==> config.mk <==
export PLATFORM = ihp-sg13g2
export DESIGN_NAME = instr_encoder
export DESIGN_NICKNAME = d
export VERILOG_FILES = /design/src/rtl/instr_encoder.sv
export SDC_FILE = /design/constraint.sdc
export NUM_CORES = 1
export LEC_CHECK = 0
export BUFFER_PORTS_ARGS = -buffer_cell sg13g2_buf_2
export CAP_MARGIN = 20
export CORE_MARGIN = 20
export CORE_UTILIZATION = 50
export DETAILED_ROUTE_END_ITERATION = 10
export GPL_ROUTABILITY_DRIVEN = 0
export PLACE_DENSITY = 0.82
export SYNTH_ARGS = -nofsm -noshare
export SYNTH_HDL_FRONTEND = slang
export SYNTH_SLANG_ARGS = --single-unit
==> constraint.sdc <==
create_clock -name clk -period 1.2 [get_ports clk]
set_clock_uncertainty 0.1 [all_clocks]
set_input_delay 0.18 -clock clk [delete_from_list [all_inputs] [get_ports clk]]
set_output_delay 0.18 -clock clk [all_outputs]
set_load 0.02 [all_outputs]
==> src/rtl/instr_encoder.sv <==
// RV32I instruction encoder: one-hot type select plus operand fields in, 32-bit word out,
// through a two-stage valid/ready pipeline with a saturating accepted-request counter.
module instr_encoder #(
   parameter int unsigned CNT_W = 16
) (
   input  logic             clk,
   input  logic             rst,
   input  logic             in_valid,
   output logic             in_ready,
   input  logic [8:0]       in_type,
   input  logic [4:0]       in_rd,
   input  logic [4:0]       in_rs1,
   input  logic [4:0]       in_rs2,
   input  logic [2:0]       in_funct3,
   input  logic [6:0]       in_funct7,
   input  logic [31:0]      in_imm,
   output logic             out_valid,
   input  logic             out_ready,
   output logic [31:0]      out_instr,
   output logic             out_err,
   output logic [CNT_W-1:0] instr_count
);

   localparam logic [6:0] OpR     = 7'h33;
   localparam logic [6:0] OpLw    = 7'h03;
   localparam logic [6:0] OpAddi  = 7'h13;
   localparam logic [6:0] OpJalr  = 7'h67;
   localparam logic [6:0] OpS     = 7'h23;
   localparam logic [6:0] OpSb    = 7'h63;
   localparam logic [6:0] OpAuipc = 7'h17;
   localparam logic [6:0] OpLui   = 7'h37;
   localparam logic [6:0] OpUj    = 7'h6F;
   localparam logic [31:0] Nop    = 32'h0000_0013;

   logic             s1_valid_q;
   logic [8:0]       s1_type_q;
   logic [4:0]       s1_rd_q;
   logic [4:0]       s1_rs1_q;
   logic [4:0]       s1_rs2_q;
   logic [2:0]       s1_funct3_q;
   logic [6:0]       s1_funct7_q;
   logic [31:0]      s1_imm_q;
   logic             s2_valid_q;
   logic [31:0]      out_instr_q;
   logic             out_err_q;
   logic [CNT_W-1:0] cnt_q;
   logic [CNT_W-1:0] cnt_d;

   logic        s1_move;
   logic        accept;
   logic [31:0] enc_instr;
   logic        enc_err;

   assign s1_move     = !s2_valid_q || out_ready;
   assign in_ready    = !s1_valid_q || s1_move;
   assign accept      = in_valid && in_ready;
   assign out_valid   = s2_valid_q;
   assign out_instr   = out_instr_q;
   assign out_err     = out_err_q;
   assign instr_count = cnt_q;

   always_comb begin
      cnt_d = cnt_q;
      if (accept && (cnt_q != {CNT_W{1'b1}})) begin
         cnt_d = cnt_q + CNT_W'(1);
      end
   end

   // Anything that is not exactly one-hot falls to the default and becomes a flagged NOP.
   always_comb begin
      enc_instr = Nop;
      enc_err   = 1'b0;
      case (s1_type_q)
         9'b0_0000_0001: enc_instr = {s1_funct7_q, s1_rs2_q, s1_rs1_q, s1_funct3_q, s1_rd_q, OpR};
         9'b0_0000_0010: enc_instr = {s1_imm_q[11:0], s1_rs1_q, s1_funct3_q, s1_rd_q, OpLw};
         9'b0_0000_0100: enc_instr = {s1_imm_q[11:0], s1_rs1_q, s1_funct3_q, s1_rd_q, OpAddi};
         9'b0_0000_1000: enc_instr = {s1_imm_q[11:0], s1_rs1_q, s1_funct3_q, s1_rd_q, OpJalr};
         9'b0_0001_0000: enc_instr = {s1_imm_q[11:5], s1_rs2_q, s1_rs1_q, s1_funct3_q,
                                      s1_imm_q[4:0], OpS};
         9'b0_0010_0000: begin
            enc_instr = {s1_imm_q[12], s1_imm_q[10:5], s1_rs2_q, s1_rs1_q, s1_funct3_q,
                         s1_imm_q[4:1], s1_imm_q[11], OpSb};
            enc_err   = s1_imm_q[0];
         end
         9'b0_0100_0000: enc_instr = {s1_imm_q[31:12], s1_rd_q, OpAuipc};
         9'b0_1000_0000: enc_instr = {s1_imm_q[31:12], s1_rd_q, OpLui};
         9'b1_0000_0000: begin
            enc_instr = {s1_imm_q[20], s1_imm_q[10:1], s1_imm_q[11], s1_imm_q[19:12],
                         s1_rd_q, OpUj};
            enc_err   = s1_imm_q[0];
         end
         default: enc_err = 1'b1;
      endcase
   end

   always_ff @(posedge clk) begin
      if (rst) begin
         s1_valid_q  <= 1'b0;
         s2_valid_q  <= 1'b0;
         out_instr_q <= 32'h0;
         out_err_q   <= 1'b0;
         cnt_q       <= '0;
      end else begin
         if (in_ready) begin
            s1_valid_q <= in_valid;
         end
         if (s1_move) begin
            s2_valid_q <= s1_valid_q;
            if (s1_valid_q) begin
               out_instr_q <= enc_instr;
               out_err_q   <= enc_err;
            end
         end
         cnt_q <= cnt_d;
      end
   end

   // Payload needs no reset; it is qualified by s1_valid_q.
   always_ff @(posedge clk) begin
      if (accept) begin
         s1_type_q   <= in_type;
         s1_rd_q     <= in_rd;
         s1_rs1_q    <= in_rs1;
         s1_rs2_q    <= in_rs2;
         s1_funct3_q <= in_funct3;
         s1_funct7_q <= in_funct7;
         s1_imm_q    <= in_imm;
      end
   end

endmodule
==> ihp-sg13g2_excerpts/config.mk <==
# From ihp-sg13g2/config.mk (excerpt)
# A value set with ?= is a default, which the design's own settings replace.
export DONT_USE_CELLS += \
sg13g2_lgcp_1 \
sg13g2_sighold \
sg13g2_slgcp_1 \
sg13g2_dfrbp_2
export IO_PLACER_V ?= Metal2
export IO_PLACER_H ?= Metal3
export CORE_MARGIN ?= 17.5
export PLACE_DENSITY ?= 0.65
export MIN_ROUTING_LAYER    ?= Metal2
export MAX_ROUTING_LAYER    ?= Metal5
==> ihp-sg13g2_excerpts/tech.lef <==
# From ihp-sg13g2/lef/sg13g2_tech.lef (excerpt)
LAYER Metal1
  TYPE ROUTING ;
  DIRECTION HORIZONTAL ;
  PITCH 0.42 ;
  WIDTH 0.16 ;
END Metal1
LAYER Metal2
  TYPE ROUTING ;
  DIRECTION VERTICAL ;
  PITCH 0.48 ;
  WIDTH 0.20 ;
END Metal2
LAYER Metal3
  TYPE ROUTING ;
  DIRECTION HORIZONTAL ;
  PITCH 0.42 ;
  WIDTH 0.20 ;
END Metal3
LAYER Metal4
  TYPE ROUTING ;
  DIRECTION VERTICAL ;
  PITCH 0.48 ;
  WIDTH 0.20 ;
END Metal4
LAYER Metal5
  TYPE ROUTING ;
  DIRECTION HORIZONTAL ;
  PITCH 0.42 ;
  WIDTH 0.20 ;
END Metal5
# From ihp-sg13g2/lef/sg13g2_stdcell.lef (excerpt)
SITE CoreSite
  CLASS CORE ;
  SIZE 0.48 BY 3.78 ;
END CoreSite
==> ihp-sg13g2_excerpts/setRC.tcl <==
# From ihp-sg13g2/setRC.tcl (excerpt)
# Resistance in kohm and capacitance in pF, per um of wire. Final timing uses extracted values instead.
set_layer_rc -layer Metal2 -resistance 2.53519E-03 -capacitance 1.69121E-04
set_layer_rc -layer Metal3 -resistance 1.54329E-03 -capacitance 1.82832E-04
set_layer_rc -layer Metal4 -resistance 6.31424E-04 -capacitance 1.66454E-04
set_layer_rc -layer Metal5 -resistance 6.84051E-04 -capacitance 8.57431E-05
set_wire_rc -signal -resistance 2.07259E-03 -capacitance 1.73072E-04
set_wire_rc -clock -resistance 2.48603E-03 -capacitance 1.44812E-04
==> ihp-sg13g2_excerpts/cells.lib <==
/* An excerpt, not the whole library; the values are those that the flow read. Cells: for some kinds
   of gate, the type with the most instances after synthesis of run 1. Some cells of the worst setup
   path after synthesis of run 1 are included. Delay tables are given for some arcs of that path,
   cut to the rows and columns near its slews and loads. Where several tables fit an arc's edges,
   the slowest sets its delay; tables that set no delay on this path are left out. The other tables
   are samples, cut to their first index points. Everything else is left out. */
/* ihp-sg13g2/lib/sg13g2_stdcell_typ_1p20V_25C.lib */
library (sg13g2_stdcell_typ_1p20V_25C) {
  delay_model : table_lookup;
  capacitive_load_unit (1,pf);
  leakage_power_unit : "1pW";
  time_unit : "1ns";
  voltage_unit : "1V";
  input_threshold_pct_fall : 50;
  input_threshold_pct_rise : 50;
  nom_temperature : 25;
  nom_voltage : 1.2;
  output_threshold_pct_fall : 50;
  output_threshold_pct_rise : 50;
  slew_lower_threshold_pct_fall : 20;
  slew_lower_threshold_pct_rise : 20;
  slew_upper_threshold_pct_fall : 80;
  slew_upper_threshold_pct_rise : 80;
  operating_conditions (sg13g2_stdcell_typ_1p20V_25C) {
    process : 1;
    temperature : 25;
    voltage : 1.2;
  }
  power_lut_template (POWER_7x7ds1) {
    variable_1 : input_transition_time;
    variable_2 : total_output_net_capacitance;
  }
  lu_table_template (TIMING_DELAY_7x7ds1) {
    variable_1 : input_net_transition;
    variable_2 : total_output_net_capacitance;
  }
  power_lut_template (passive_POWER_7x1ds1) {
    variable_1 : input_transition_time;
  }
  cell (sg13g2_and2_1) {
    area : 9.072;
    pin (X) {
      direction : "output";
      function : "(A*B)";
      max_capacitance : 0.3;
      timing () {
        related_pin : "B";
        timing_sense : positive_unate;
        timing_type : combinational;
        cell_rise (TIMING_DELAY_7x7ds1) {
          index_1 ("0.0186, 0.0966");
          index_2 ("0.001, 0.0234");
          values ( \
            "0.0708644, 0.139707", \
            "0.101782, 0.171414" \
          );
        }
      }
    }
    pin (A) {
      direction : "input";
      capacitance : 0.00254256;
    }
    pin (B) {
      direction : "input";
      capacitance : 0.00253612;
    }
  }
  cell (sg13g2_and4_1) {
    area : 14.5152;
    pin (X) {
      direction : "output";
      function : "(A*B*C*D)";
      max_capacitance : 0.3;
      timing () {
        related_pin : "C";
        timing_sense : positive_unate;
        timing_type : combinational;
        cell_rise (TIMING_DELAY_7x7ds1) {
          index_1 ("0.0186, 0.0966, 0.174");
          index_2 ("0.001, 0.0234");
          values ( \
            "0.135677, 0.218892", \
            "0.163985, 0.247489", \
            "0.185561, 0.270213" \
          );
        }
      }
    }
    pin (A) {
      direction : "input";
      capacitance : 0.00236977;
    }
    pin (B) {
      direction : "input";
      capacitance : 0.00249579;
    }
    pin (C) {
      direction : "input";
      capacitance : 0.00249119;
    }
    pin (D) {
      direction : "input";
      capacitance : 0.00249915;
    }
  }
  cell (sg13g2_buf_2) {
    area : 9.072;
    pin (X) {
      direction : "output";
      function : "A";
      max_capacitance : 0.6;
      timing () {
        related_pin : "A";
        timing_sense : positive_unate;
        timing_type : combinational;
        cell_rise (TIMING_DELAY_7x7ds1) {
          index_1 ("0.0186, 0.0966");
          index_2 ("0.001, 0.0468");
          values ( \
            "0.0560683, 0.126202", \
            "0.0935084, 0.164723" \
          );
        }
      }
    }
    pin (A) {
      direction : "input";
      capacitance : 0.00261926;
    }
  }
  cell (sg13g2_dfrbpq_1) {
    area : 48.9888;
    cell_leakage_power : 510.516;
    pin (Q) {
      direction : "output";
      function : "IQ";
      max_capacitance : 0.3;
      timing () {
        related_pin : "CLK";
        timing_sense : non_unate;
        timing_type : rising_edge;
        cell_rise (TIMING_DELAY_7x7ds1) {
          index_1 ("0.0186, 0.0966");
          index_2 ("0.0234, 0.039");
          values ( \
            "0.221556, 0.264872", \
            "0.259702, 0.303134" \
          );
        }
      }
    }
    pin (CLK) {
      direction : "input";
      capacitance : 0.00276968;
      internal_power () {
        rise_power (passive_POWER_7x1ds1) {
          index_1 ("0.0186, 0.0966, 0.174");
          values ( \
            "0.0110468, 0.0106605, 0.0106869" \
          );
        }
      }
    }
    pin (D) {
      direction : "input";
      capacitance : 0.00141962;
    }
    pin (RESET_B) {
      direction : "input";
      capacitance : 0.00508666;
    }
    ff (IQ,IQN) {
      clear : "RESET_B'";
      clocked_on : "CLK";
      next_state : "D";
    }
  }
  cell (sg13g2_mux2_1) {
    area : 18.144;
    cell_leakage_power : 246.339;
    pin (X) {
      direction : "output";
      function : "(!S*A0)+(S*A1)";
      max_capacitance : 0.3;
      timing () {
        related_pin : "S";
        timing_sense : negative_unate;
        timing_type : combinational;
        when : "(A0 * !A1)";
        cell_rise (TIMING_DELAY_7x7ds1) {
          index_1 ("0.0186, 0.0966");
          index_2 ("0.001, 0.0234");
          values ( \
            "0.115562, 0.184804", \
            "0.148863, 0.218209" \
          );
        }
      }
      internal_power () {
        related_pin : "S";
        rise_power (POWER_7x7ds1) {
          index_1 ("0.0186, 0.0966");
          index_2 ("0.001, 0.0234");
          values ( \
            "0.00907677, 0.00945737", \
            "0.00898543, 0.00934673" \
          );
        }
      }
    }
    pin (A0) {
      direction : "input";
      capacitance : 0.00278055;
    }
    pin (A1) {
      direction : "input";
      capacitance : 0.00288461;
    }
    pin (S) {
      direction : "input";
      capacitance : 0.00505031;
    }
  }
  cell (sg13g2_nand3_1) {
    area : 9.072;
    pin (Y) {
      direction : "output";
      function : "!(A*B*C)";
      max_capacitance : 0.3;
      timing () {
        related_pin : "C";
        timing_sense : negative_unate;
        timing_type : combinational;
        cell_fall (TIMING_DELAY_7x7ds1) {
          index_1 ("0.0186, 0.0966");
          index_2 ("0.001, 0.0234, 0.039");
          values ( \
            "0.0571511, 0.192513, 0.285443", \
            "0.0828929, 0.223763, 0.317191" \
          );
        }
      }
    }
    pin (A) {
      direction : "input";
      capacitance : 0.00287977;
    }
    pin (B) {
      direction : "input";
      capacitance : 0.00300949;
    }
    pin (C) {
      direction : "input";
      capacitance : 0.00297917;
    }
  }
  cell (sg13g2_o21ai_1) {
    area : 9.072;
    cell_leakage_power : 126.64;
    pin (Y) {
      direction : "output";
      function : "!((A1+A2)*B1)";
      max_capacitance : 0.3;
    }
    pin (A1) {
      direction : "input";
      capacitance : 0.00337155;
    }
    pin (A2) {
      direction : "input";
      capacitance : 0.0033406;
    }
    pin (B1) {
      direction : "input";
      capacitance : 0.00320963;
    }
  }
}
# After elaboration in Yosys (flattened, before gate mapping)
# Index checks and enable logic that the tools add are counted.
totals:
  output_inout_bits: 51
  reg_bits: 117
  elab_cells: 34
op_classes:
  n_eq_ne: 10
  n_mux: 2
  addsub: 1
  reduce_logical: 9
op_table:
  columns: ["operator", "count"]
  rows:
  - ["32-bit case mux with 9 select lines", 1]
  - ["16-bit by 1-bit adder with 16-bit output (second input constant)", 1]
  - ["16-bit != test (second input constant)", 1]
  - ["9-bit by 1-bit == test with 1-bit output (second input constant)", 1]
  - ["9-bit by 2-bit == test with 1-bit output (second input constant)", 1]
  - ["9-bit by 3-bit == test with 1-bit output (second input constant)", 1]
  - ["9-bit by 4-bit == test with 1-bit output (second input constant)", 1]
  - ["9-bit by 5-bit == test with 1-bit output (second input constant)", 1]
  - ["9-bit by 6-bit == test with 1-bit output (second input constant)", 1]
  - ["9-bit by 7-bit == test with 1-bit output (second input constant)", 1]
  - ["9-bit by 8-bit == test with 1-bit output (second input constant)", 1]
  - ["9-bit == test (second input constant)", 1]
  - ["7-bit OR reduction", 1]
  - ["1-bit logical AND", 2]
  - ["1-bit logical NOT", 2]
  - ["1-bit logical OR", 2]
  - ["1-bit case mux with 2 select lines", 1]
  - ["2-bit AND reduction", 1]
  - ["2-bit OR reduction", 1]

# Depth between registers and ports, before layout
# Gate-level depths: netlist of run 1.
logic_depth:
  ltp_word: 5
  depth_mapped: 8
  ltp_nobuf: 5

# Worst setup path after synthesis of run 1
# No wires, ideal clock.
synth_timing:
  path_type: "flip-flop to flip-flop"
  startpoint: "register cnt_q[2] (netlist: instr_count[2])"
  endpoint: "register cnt_q[9] (netlist: instr_count[9])"
  period_less_slack_ns: 1.236
  arrival_time_ns: 1.018
  required_ns: 0.983
  path_slack_ns: -0.036
  stages_incl_launch_ff: 7
  path_cell_list: "dfrbpq_1 and4_1 and4_1 buf_2 nand3_1 mux2_1 and2_1"
synth_via:
  elab_chain_cells: 2
  word_cells_on_any_way: 3
  classes_between: "1 x add/sub; 1 x eq/ne; 1 x reduce/logical"
synth_rtl:
  columns: ["element", "line", "text"]
  rows:
  - ["start: declaration", "46", "logic [CNT_W-1:0] cnt_q;"]
  - ["start signal: assignment", "114", "cnt_q <= cnt_d;"]
  - ["branches (longest 2 deep; another with 16-bit by 1-bit adder with 16-bit output)", null, null]
# Parallel ways; which one is timed is not known.
# A chain may end at the register's enable or synchronous reset.

# Worst setup path in the final report of run 1
layout_timing:
  startpoint: "register s1_type_q[3]"
  endpoint: "register out_instr_q[11] (netlist: out_instr[11])"
layout_via:
  elab_chain_cells: 2
  word_cells_on_any_way: 10
  classes_between: "9 x eq/ne; 1 x mux"
layout_rtl:
  columns: ["element", "line", "text"]
  rows:
  - ["start: declaration", "36", "logic [8:0] s1_type_q;"]
  - ["start signal: assignment", "121", "s1_type_q <= in_type;"]
  - ["9-bit == test, or another cell as far along", "73", "case (s1_type_q)"]
  - ["32-bit case mux with 9 select lines (*)", "73", null]
  - ["end signal: assignment", "110", "out_instr_q <= enc_instr;"]
  - ["end: declaration", "44", "logic [31:0] out_instr_q;"]
# Every way passes the cells marked *; elsewhere a longest branch is shown, timed or not.

# Cells and area after synthesis of run 1, for the excerpt's cell types
synth_cells_by_type:
  columns: ["cell_type", "count", "total_area_um2"]
  rows:
  - ["dfrbpq_1", 116, 5682.7]
  - ["mux2_1", 72, 1306.4]
  - ["o21ai_1", 50, 453.6]
  - ["and2_1", 22, 199.6]
  - ["buf_2", 15, 136.1]
  - ["and4_1", 12, 174.2]
  - ["nand3_1", 8, 72.6]
  - ["other types (26)", 231, 2376.6]
  - ["total", 526, 10401.7]

# Cell delays on the worst setup path before layout of run 1
# No wires, ideal clock.
synth_launch:
  path_type: "flip-flop to flip-flop"
  launch_clock_arrival_ns: 0.0000
synth_path_arcs:
  columns: ["cell_type", "pins", "edge_in_out", "input_slew_ns", "load_pF", "arc_delay_ns"]
  rows:
  - ["dfrbpq_1", "CLK->Q", "rise->rise", 0.0000, 0.0311, 0.2339]
  - ["and4_1", "C->X", "rise->rise", 0.1340, 0.0108, 0.2110]
  - ["and4_1", "C->X", "rise->rise", 0.0699, 0.0027, 0.1605]
  - ["buf_2", "A->X", "rise->rise", 0.0384, 0.0185, 0.0925]
  - ["nand3_1", "C->Y", "rise->fall", 0.0496, 0.0050, 0.0920]
  - ["mux2_1", "S->X", "fall->rise", 0.0870, 0.0026, 0.1497]
  - ["and2_1", "B->X", "rise->rise", 0.0357, 0.0014, 0.0789]
synth_capture:
  arrival_time_ns: 1.0184
  required_ns: 0.9829
  path_slack_ns: -0.0355

==> results of run 1 <==
==> how the worst max path moves through the flow <==
stage,from,end,slack [ns],cells past startpoint
4_1_cts,s1_type_q[0],out_instr[11],-0.05,8
5_1_grt,s1_type_q[1],out_instr[19],-0.21,7
3_3_place_gp,s1_type_q[0],out_instr[8],-0.03,8
2_1_floorplan,out_valid,s1_type_q[1],-0.02,6
3_5_place_dp,out_ready,s1_imm_q[20],-0.27,7
6_report,s1_type_q[3],out_instr[11],-0.14,8
==> cells by family (layout without fill, tap and decap cells) <==
| logic type | Yosys count | in the layout | share of synthesized area |
|---|---|---|---|
| and+or+nand+nor | 147 | 147 | 0.137 |
| AOI/OAI and AO/OA | 119 | 119 | 0.115 |
| DFF | 116 | 116 | 0.546 |
| muxes | 72 | 72 | 0.126 |
| buffers and inverters | 55 | 407 | 0.0530 |
| xor gates and xnor gates | 16 | 16 | 0.0223 |
| other | 1 | 116 | 0.000698 |
==> layout make-up <==
cell class	count	area [um^2]
Inverter	11	61.7
Clock buffer	49	1500
Sequential cell	116	5710
Clock inverter	12	65.3
Timing Repair Buffer	335	3950
Multi-Input combinational cell	354	4410
Fill cell	617	3600
Tie cell	116	842
==> repair_timing <==
action / CTS / global route
hold buffers: 69 / 0
hold endpoints to repair: 74 / 0
gates resized for setup: 55 / 49
pin swaps: 39 / 35
setup endpoints to repair: 47 / 67
setup buffers: 28 / 27
==> placed cells by master, fill, tap and decap left out, types with 2 or more instances in the layout <==
| cell | synthesis | routed |
|---|---|---|
| nor2_2 | 0 | 4 |
| nand4_1 | 4 | 4 |
| nor2b_2 | 0 | 2 |
| nand3_1 | 8 | 8 |
| a221oi_1 | 9 | 9 |
| nor3_1 | 10 | 3 |
| nand2_1 | 24 | 18 |
| and2_1 | 22 | 18 |
| o21ai_1 | 50 | 50 |
| xor2_1 | 7 | 7 |
| a22oi_1 | 7 | 7 |
| buf_8 | 4 | 61 |
| xnor2_1 | 9 | 9 |
| and4_2 | 0 | 2 |
| or3_1 | 2 | 2 |
| dfrbpq_2 | 0 | 15 |
| buf_2 | 15 | 142 |
| buf_1 | 14 | 84 |
| tiehi | 1 | 116 |
| nand2_2 | 0 | 6 |
| inv_1 | 11 | 22 |
| nor2b_1 | 6 | 4 |
| and3_1 | 5 | 5 |
| or2_1 | 3 | 2 |
| buf_16 | 0 | 19 |
| a21o_1 | 5 | 5 |
| nand3b_1 | 2 | 2 |
| and2_2 | 0 | 4 |
| a21oi_1 | 42 | 24 |
| mux2_1 | 72 | 71 |
| nor3_2 | 1 | 8 |
| a21oi_2 | 6 | 24 |
| nor4_2 | 5 | 8 |
| dfrbpq_1 | 116 | 101 |
| dlygate4sd3_1 | 0 | 69 |
| nor2_1 | 26 | 22 |
| and4_1 | 12 | 10 |
| nand2b_1 | 13 | 12 |
| buf_4 | 11 | 9 |
==> flip-flops by register name (all words and copies together) (netlist names) <==
register / cells
s1_type_q: 9
s1_rs1_q: 5
s1_imm_q: 32
out_err: 1
out_valid: 1
s1_funct7_q: 7
s1_funct3_q: 3
out_instr: 31
s1_rd_q: 5
s1_valid_q: 1
s1_rs2_q: 5
instr_count: 16
==> metal layers <==
layer,track usage,part of all wire,vias to the layer above
Metal3,0.151,0.36,417
Metal1,-,-,2775
Metal4,0.0138,0.11,15
Metal5,0,0.0022,-
Metal2,0.324,0.53,2872
==> power breakdown <==
part | switching, uW | internal (uW) | total [uW]
combinational | 569 | 647 | 1220
clock | 1650 | 3970 | 5620
sequential | 171 | 5540 | 5710
==> worst max-delay path, cell delays in order (launching register included) <==
cell,delay [ns]
dfrbpq_2,0.22
buf_1,0.09
nor4_2,0.18
buf_2,0.13
nand2_2,0.07
nor3_2,0.13
buf_8,0.12
a21oi_2,0.08
a21oi_2,0.09
==> metrics by stage <==
stage / worst slack [ns] / hold slack [ns] / util
2_1_floorplan: -0.0242 / 0.172 / -
6_report: -0.142 / 0.204 / 0.821
5_1_grt: -0.205 / 0.224 / 0.821
3_3_place_gp: -0.0313 / 0.183 / 0.641
4_1_cts: -0.0484 / 0.194 / 0.797
3_5_place_dp: -0.268 / 0.190 / 0.642
==> reports/results.txt, run 1 <==
Vias in the first global route - 5,783
Antenna-violating nets left - 0
Layout area overhead - 59.0%
Die ar. - 33,900 um^2
Most frequent cell after synthesis - dfrbpq_1
Core area - 20,100 um^2
Nets - 1,053
CTS tree - built
First-pass GRT wire length - 43,700 um
HP Class - register to register
Crit path DAT - 1.48 ns
Share of layout cells above drive strength 1 - 0.310
Period minus WS final - 1.34 ns
Final Cell Area - 16,500 um^2
Max Fclk - 0.745 GHz
DRT iter0 DRCs - 610
Hold Path Sink - out_instr[14]
Final setup TNS - -4.08 ns
Total Routed Length - 32,300 um
Initial Util - 0.516
Max-slew violations - 0
Final Hold Violating Endpoints - 0
Worst hold stages - 2
Slew headroom - 0.887
Unique masters post-synth - 33
Seq/Total Area, Yosys - 0.546
# DRC - 0
Initial antenna violation count - 0
Status - finished with violations
Pwr/cell area - 759 nW/um^2
Routed wire per std cell - 32.5 um
Worst EP required - 1.34 ns
Power, Total - 12,600 uW
Main area contributors after synthesis - dfrbpq_1, mux2_1, o21ai_1
Post-Place Cells - 819
Antenna Cells - 0
Num Clock Sinks - 116
Routed vias/inst - 6.12
Critical path class - register to register
RR Startpoint - s1_type_q[3]
Maximum root-to-sink buffer count - 3
Metal3 Wirelength - 11,700 um
Cell taking the most area after synthesis - dfrbpq_1
Synth top area share - 0.546
Final Non-Filler Cells - 993
Violated checks - max-fanout violations, negative setup slack
Commonest cells post-synth - dfrbpq_1, mux2_1, o21ai_1, a21oi_1, nor2_1
Slew @ Worst Pin - 0.284 ns
Reg2reg end - out_instr[11]
Placement Cell Area - 12,900 um^2
Largest net degree at the start of global routing - 17
YS warnings - 1
Critical Path Start Type - register
Hold_sp - s1_funct3_q[2]
Post-Synthesis Cells - 526
Max-fanout violation count - 1
Die height - 184 um
Yosys reg bits - 116
Post-Syn Area - 10,400 um^2
CTS root buf - buf_8
Worst-path fanout max - 6
Std-Cell Rows - 37
GR Overflow Total - 0
Final worst-path cycle share - 1.12
Clock latency on the worst-skew pair - 0.37 ns
Worst-path clk slew - 0.03 ns
Metal2 wire length - 17,100 um
R2R depth - 8
Max cap viols - 0
H-tree depth - 5
Setup crit end kind - register
PortBufs - 120
# setup viols final - 82
Top FF cell, synth - dfrbpq_1
Drt first pass iters - 5
Leakage - 0.415 uW
Final HPWL from detailed placement - 17,800 um
Die width - 184 um
Post-Syn Area per Cell - 19.8 um^2
Max IR drop VDD - 18.4 mV
Total CTS buffers - 49
Via count - 6,079
R2R Setup Slk - -0.14 ns
RSZ-0062 raised after global routing - true
Setup WS post-layout - -0.142 ns
I/O pin count - 121
Tapcells - 0
Global-route usage over all layers - 0.116
Wire length on Metal4 - 3410 um
Power figures use the tool's default switching activity.
==> inputs of run 2 (changes only) <==
Settings changed: ABC_AREA from default to 1, CORE_UTILIZATION 50 to 49.
==> run 2 against run 1 <==
Against the previous run: the flow still finishes with violations (max-fanout violations, negative setup slack); sequential power hardly changed; highest routed layer unchanged; core utilization rose by 0.69 points; fmax down 20%; synthesized cell count decreased by 6.1%; clock power grew 0.9%; synthesized area down 9.1%; die area shrank 5.7%; largest power group unchanged.
==> reports/results.txt, run 2 <==
Final worst-path cycle share - 1.41 (+0.288)
Post-Synthesis Cells - 494 (-6.1%)
Placement Cell Area - 12,300 um^2 (-5.0%)
Crit-path cells - nand2_2, nor3_2, nand4_1, nor3_2, nand3_1, nor3_2, nand3_1, buf_4, nand2_2, buf_1, nand2_1, a21oi_1
Total Routed Length - 30,200 um (-6.4%)
Crit-path most repeated cell - nor3_2
Worst path max stage delay - 0.19 ns (-0.03 ns)
Seq/Total Area, Yosys - 0.601 (+0.0545)
Die height - 179 um (-2.9%)
Via count - 5,685 (-6.5%)
Setup WS pre-CTS - -0.451 ns (-0.183 ns)
Most flop-heavy register - s1_imm_q
Status - finished with violations
Nets - 1,026 (-2.6%)
Cell taking the most area after synthesis - dfrbpq_1
Tapcells - 0 (unchanged)
Buffers and inverters on the worst path - 2 (-1)
Setup WS post-layout - -0.487 ns (-0.345 ns)
Max-fanout violation count - 1 (unchanged)
Top FF cell, synth - dfrbpq_1
Std-Cell Rows - 36 (-2.7%)
I/O pin count - 121 (unchanged)
Power, Total - 12,300 uW (-2.0%)
CTS root buf - buf_8
# DRC - 0 (unchanged)
Die ar. - 32,000 um^2 (-5.7%)
Most frequent cell after synthesis - dfrbpq_1
R2R depth - 12 (+4)
Final HPWL from detailed placement - 16,700 um (-6.3%)
Max IR drop VDD - 13.1 mV (-29%)
Unique masters post-synth - 28 (-15%)
Setup crit end kind - register
Fillers - 575 (-6.8%)
First-pass GRT wire length - 42,000 um (-4.0%)
Final Cell Area - 15,600 um^2 (-5.5%)
Worst EP required - 1.33 ns (about the same)
Core area - 18,900 um^2 (-6.3%)
Leakage - 0.378 uW (-8.9%)
Hold Path Sink - s1_imm_q[21]
Max cap viols - 0 (unchanged)
RR Startpoint - instr_count[1]
Max reg flops - 32 (unchanged)
Initial Util - 0.501 (-0.0154)
Routed vias/inst - 5.88 (-4.0%)
Yosys reg bits - 116 (unchanged)
PortBufs - 120 (unchanged)
Vias in the first global route - 5,568 (-3.7%)
Initial antenna violation count - 0 (unchanged)
Post-Place Cells - 805 (-1.7%)
Hold_sp - in_valid
Critical path class - register to register
Critical Path Start Type - register
Antenna-violating nets left - 0 (unchanged)
Largest net degree at the start of global routing - 17 (unchanged)
Total CTS buffers - 49 (unchanged)
Antenna Cells - 0 (unchanged)
# setup viols final - 46 (-44%)
Layout area overhead - 65.3%
Pwr/cell area - 787 nW/um^2 (+3.7%)
Hold WS - 0.0847 ns (-0.119 ns)
Largest delay contributor family on the critical path - simple AND/OR/NAND/NOR gates
Crit path DAT - 1.82 ns (+0.34 ns)
Main area contributors after synthesis - dfrbpq_1, mux2_1, a21oi_1
Synth top area share - 0.601 (+0.0545)
Post-Syn Area per Cell - 19.1 um^2 (-3.2%)
Commonest non-fill, non-tap cells in the layout - buf_2, tiehi, dfrbpq_1, buf_1, dlygate4sd3_1
Num Clock Sinks - 116 (unchanged)
RSZ-0062 raised after global routing - true
Maximum root-to-sink buffer count - 3 (unchanged)
Period minus WS final - 1.69 ns (+0.345 ns)
Routed wire per std cell - 31.2 um (-3.9%)
Violated checks - max-fanout violations, negative setup slack
Commonest cells post-synth - dfrbpq_1, a21oi_1, mux2_1, nand2_1
Global-route usage over all layers - 0.119 (+0.00266)
Final Non-Filler Cells - 967 (-2.6%)
GR Overflow Total - 0 (unchanged)
YS warnings - 1 (unchanged)
Share of layout cells above drive strength 1 - 0.331 (+0.0207)
Drt first pass iters - 4 (-1)
Worst-path fanout max - 5 (-1)
HP Class - primary input to register
Slew @ Worst Pin - 0.267 ns (-0.0167 ns)
Max-slew violations - 0 (unchanged)
Max Fclk - 0.593 GHz (-20%)
Slew headroom - 0.893 (+0.00665)
Reg2reg end - instr_count[11]
Clock latency on the worst-skew pair - 0.37 ns (about the same)
Post-Syn Area - 9460 um^2 (-9.1%)
Worst-path clk slew - 0.02 ns (about the same)
H-tree depth - 5 (unchanged)
Worst hold stages - 4 (+2)
Commonest non-fill, non-tap cell in the layout - buf_2
Worst path slowest cell - dfrbpq_2
Final Hold Violating Endpoints - 0 (unchanged)
DRT iter0 DRCs - 543 (-11%)
CTS tree - built
R2R Setup Slk - -0.49 ns (-0.35 ns)
Die width - 179 um (-2.9%)
run 2: cell count changes in the layout (fill, tap and decap cells not counted), sizes merged, moves of 15 or more:
cell / change
inv: +27
a21oi: +32
and2: -20
mux2: -17
o21ai: -15
nand2: +28
run 2: what timing repair did:
item,4_1_cts,5_1_grt
gates cloned,0,0
setup endpoints to repair,45,48
gates resized for setup,37,49
pin swaps,25,33
setup buffers,25,12
hold endpoints to repair,70,0
hold buffers,69,0
run 2: worst max-delay path by stage:
stage | startpoint | to | slack (ns) | depth (start not counted)
finish | instr_count[1] | instr_count[11] | -0.49 | 12
global route | instr_count[1] | instr_count[11] | -0.59 | 12
CTS | instr_count[1] | instr_count[12] | -0.39 | 12
detailed placement | instr_count[3] | instr_count[1] | -0.45 | 11
global placement | instr_count[1] | instr_count[1] | -0.33 | 11
floorplan | instr_count[1] | instr_count[5] | -0.42 | 12
run 2: cell type report:
type	instances	area (um^2)	area share
Sequential cell	116	5700	0.364
Multi-Input combinational cell	314	3730	0.238
Timing Repair Buffer	321	3550	0.227
Clock buffer	50	1510	0.0967
Tie cell	116	842	0.0539
Inverter	38	245	0.0157
Clock inverter	12	65.3	0.00418
run 2: where the power goes:
group          internal [uW]  switching (uW)
clock                   3990            1690
sequential              5540             152
combinational            473             462
total                  10000            2300
run 2: worst reg2reg max path, stage by stage, from the launching register on:
cell,delay [ns]
dfrbpq_2,0.19
nand2_2,0.06
nor3_2,0.10
nand4_1,0.18
nor3_2,0.11
nand3_1,0.17
nor3_2,0.12
nand3_1,0.11
buf_4,0.11
nand2_2,0.06
buf_1,0.11
nand2_1,0.06
a21oi_1,0.07
run 2: cells by family (layout without fill, tap and decap cells):
group                     after synthesis  after routing  share of synthesized area
AOI/OAI and AO/OA                     128            128                      0.128
other                                   1            116                   0.000767
DFF                                   116            116                      0.601
buffers and inverters                  63            421                     0.0460
muxes                                  55             55                      0.106
xor gates and xnor gates                7              7                     0.0107
and+or+nand+nor                       124            124                      0.108
run 2: metal layers:
layer   wire, um  GRT usage  share of wire
Metal5        12          0        0.00040
Metal3     10800      0.152           0.36
Metal2     16200      0.333           0.54
Metal4      3180     0.0143           0.11
run 2: stage by stage:
| step | TNS (ns) | utilization |
|---|---|---|
| final | -13.32 | 0.828 |
| after global routing | -16.89 | 0.828 |
| after CTS | -8.45 | 0.812 |
| after detailed placement | -9.36 | 0.651 |
| after global placement | -6.35 | 0.651 |
| after floorplan | -6.97 | - |
==> inputs of run 3 (changes only) <==
==> constraint.sdc (replaced) <==
create_clock -name clk -period 1.2 [get_ports clk]
set_clock_uncertainty 0.1 [all_clocks]
set_input_delay 0.24 -clock clk [delete_from_list [all_inputs] [get_ports clk]]
set_output_delay 0.24 -clock clk [all_outputs]
set_load 0.02 [all_outputs]
==> run 3 against run 2 <==
Against the previous run: the flow still finishes with violations (max-fanout violations, negative setup slack); global-route usage is 0.13 points lower; first-iteration DRC count is 24% lower; routed wire length is 2.1% higher; combinational power is 4.8% higher; fmax is 0.46% lower; worst hold slack worse by 0.046 ns; clock power is 0.7% higher; sequential power hardly changed; cell area is 1.2% higher; die area stayed put; count of clock-buffer cells in the layout stayed put.
==> reports/results.txt, run 3 (same netlist as run 2, synthesis figures left out) <==
R2R Setup Slk - -0.50 ns (about the same)
Die width - 179 um (unchanged)
Final Core Density - 0.838 (+0.00961)
Int Power - 10,000 uW (+0.38%)
R2R depth - 13 (+1)
GR Overflow Total - 0 (unchanged)
CTS root buf - buf_8
Max cap viols - 0 (unchanged)
# setup viols final - 49 (+6.5%)
Max-slew violations - 0 (unchanged)
Final Hold Violating Endpoints - 0 (unchanged)
Nets - 1,027 (+0.097%)
Antenna-violating nets left - 0 (unchanged)
Routed vias/inst - 5.99 (+1.8%)
Antenna Cells - 0 (unchanged)
Worst-path clk slew - 0.03 ns (about the same)
RSZ-0062 raised after global routing - true
Num Clock Sinks - 116 (unchanged)
Total CTS buffers - 49 (unchanged)
Power, Total - 12,400 uW (+0.72%)
Via count - 5,795 (+1.9%)
Final HPWL from detailed placement - 16,500 um (-0.93%)
Std-Cell Rows - 36 (unchanged)
Leakage - 0.383 uW (+1.2%)
Commonest non-fill, non-tap cell in the layout - buf_2
Period minus WS final - 1.70 ns (+0.00784 ns)
Routed wire per std cell - 31.9 um (+2.0%)
DRT iter0 DRCs - 411 (-24%)
Max reg flops - 32 (unchanged)
Max Fclk - 0.590 GHz (-0.46%)
Core area - 18,900 um^2 (unchanged)
Drt first pass iters - 5 (+1)
Psw - 2350 uW (+2.2%)
Global-route usage over all layers - 0.118 (-0.00125)
HP Class - primary input to register
Reg2reg end - instr_count[3]
PortBufs - 120 (unchanged)
Worst EP required - 1.34 ns (about the same)
RR Startpoint - instr_count[1]
Final Cell Area - 15,800 um^2 (+1.2%)
Share of layout cells above drive strength 1 - 0.336 (+0.00482)
Initial Util - 0.501 (unchanged)
First-pass GRT wire length - 41,200 um (-1.9%)
Commonest non-fill, non-tap cells in the layout - buf_2, tiehi, dfrbpq_1, buf_1, dlygate4sd3_1
Multi-input gate area - 3690 um^2 (-1.1%)
Final worst-path cycle share - 1.41 (+0.00653)
Reg area - 5700 um^2 (about the same)
Tapcells - 0 (unchanged)
Status - finished with violations
Max-fanout violation count - 1 (unchanged)
Clock latency on the worst-skew pair - 0.37 ns (about the same)
Violated checks - max-fanout violations, negative setup slack
Setup WS post-layout - -0.495 ns (-0.00783 ns)
Total Routed Length - 30,800 um (+2.1%)
Setup crit end kind - register
Die height - 179 um (unchanged)
Initial antenna violation count - 0 (unchanged)
Fillers - 523 (-9.0%)
Max IR drop VDD - 8.03 mV (-39%)
Maximum root-to-sink buffer count - 3 (unchanged)
Die ar. - 32,000 um^2 (unchanged)
Sequential share of power - 0.460 (-0.003)
CTS tree - built
Layout area overhead - 67.2%
Vias in the first global route - 5,431 (-2.5%)
Most flop-heavy register - s1_imm_q
# DRC - 0 (unchanged)
Hold WS - 0.0385 ns (-0.0462 ns)
Clk pwr share - 0.461 (about the same)
Worst-path fanout max - 6 (+1)
Comb pwr share - 0.079 (+0.003)
Placement Cell Area - 12,400 um^2 (+0.64%)
Switching share of power - 0.190 (+0.00272)
H-tree depth - 5 (unchanged)
Largest net degree at the start of global routing - 17 (unchanged)
Worst setup path start - instr_count[1]
Critical Path Start Type - register
Setup crit end - instr_count[3]
Slew headroom - 0.876 (-0.0171)
Crit path DAT - 1.83 ns (about the same)
Pwr/cell area - 784 nW/um^2 (-0.44%)
Critical path class - register to register
Slew @ Worst Pin - 0.310 ns (+0.0428 ns)
I/O pin count - 121 (unchanged)
-- run 3: changes by cell type in the layout (fill, tap and decap cells not counted), sizes merged --
cell         change
dlygate4sd3      -2
buf              +3
-- run 3: how the worst min path moves through the flow --
stage                            from       endpoint  slack (ns)  cells after the start
after floorplan           s1_rs2_q[0]    s1_rs2_q[0]        0.17                      2
after global placement     s1_rd_q[3]  out_instr[10]        0.18                      2
after detailed placement   s1_rd_q[3]  out_instr[10]        0.19                      2
after CTS                   out_ready      out_valid       0.008                      4
after global routing        out_ready      out_valid        0.02                      4
final                       out_ready      out_valid        0.04                      4
-- run 3: what timing repair did --
action / in CTS / in global routing
hold endpoints to repair: 69 / 0
setup buffers: 15 / 29
hold buffers: 67 / 0
pin swaps: 24 / 32
gates resized for setup: 45 / 61
endpoints found under the setup margin: 46 / 97
-- run 3: final cells by class --
cell class / count / share of cell area
flip-flops and latches: 116 / 0.360
repair buffers: 322 / 0.238
multi-input cells: 314 / 0.233
clock buffers: 50 / 0.0956
clock inverters: 12 / 0.00413
inverters: 38 / 0.0158
tie cells: 116 / 0.0532
-- run 3: layer usage --
metal   wire length (um)  part of all wire  up-vias  GRT usage
Metal1                 -                 -     2622          -
Metal4              3390              0.11        4     0.0153
Metal5                 6           0.00019        -          0
Metal3             11300              0.37      422      0.151
Metal2             16100              0.52     2747      0.328
-- run 3: critical path, stage by stage, from the launching register on --
cell and delay, ns:
dfrbpq_2 0.18, nand2_2 0.06, nor3_2 0.10, nand4_1 0.12
buf_2 0.12, nor3_2 0.11, nand3_1 0.15, nor3_2 0.14
nand3_1 0.10, buf_4 0.11, buf_2 0.09, nand3_1 0.05
nand2_1 0.06, nor2b_1 0.08
-- run 3: power by group through the flow --
| stage | clock (uW) | sequential (uW) | combinational, uW |
|---|---|---|---|
| floorplan | 0 | 5710 | 352 |
| global placement | 0 | 5700 | 667 |
| detailed placement | 0 | 5710 | 691 |
| CTS | 5590 | 5680 | 848 |
| global route | 5900 | 5730 | 1040 |
| finish | 5710 | 5700 | 980 |
-- run 3: through the flow --
stage	setup WS (ns)	setup TNS, ns	std cells
6_report	-0.495	-15.45	968
5_1_grt	-0.606	-19.29	968
4_1_cts	-0.460	-9.14	948
3_5_place_dp	-0.475	-11.62	808
3_3_place_gp	-0.278	-7.40	808
2_1_floorplan	-0.417	-6.99	609
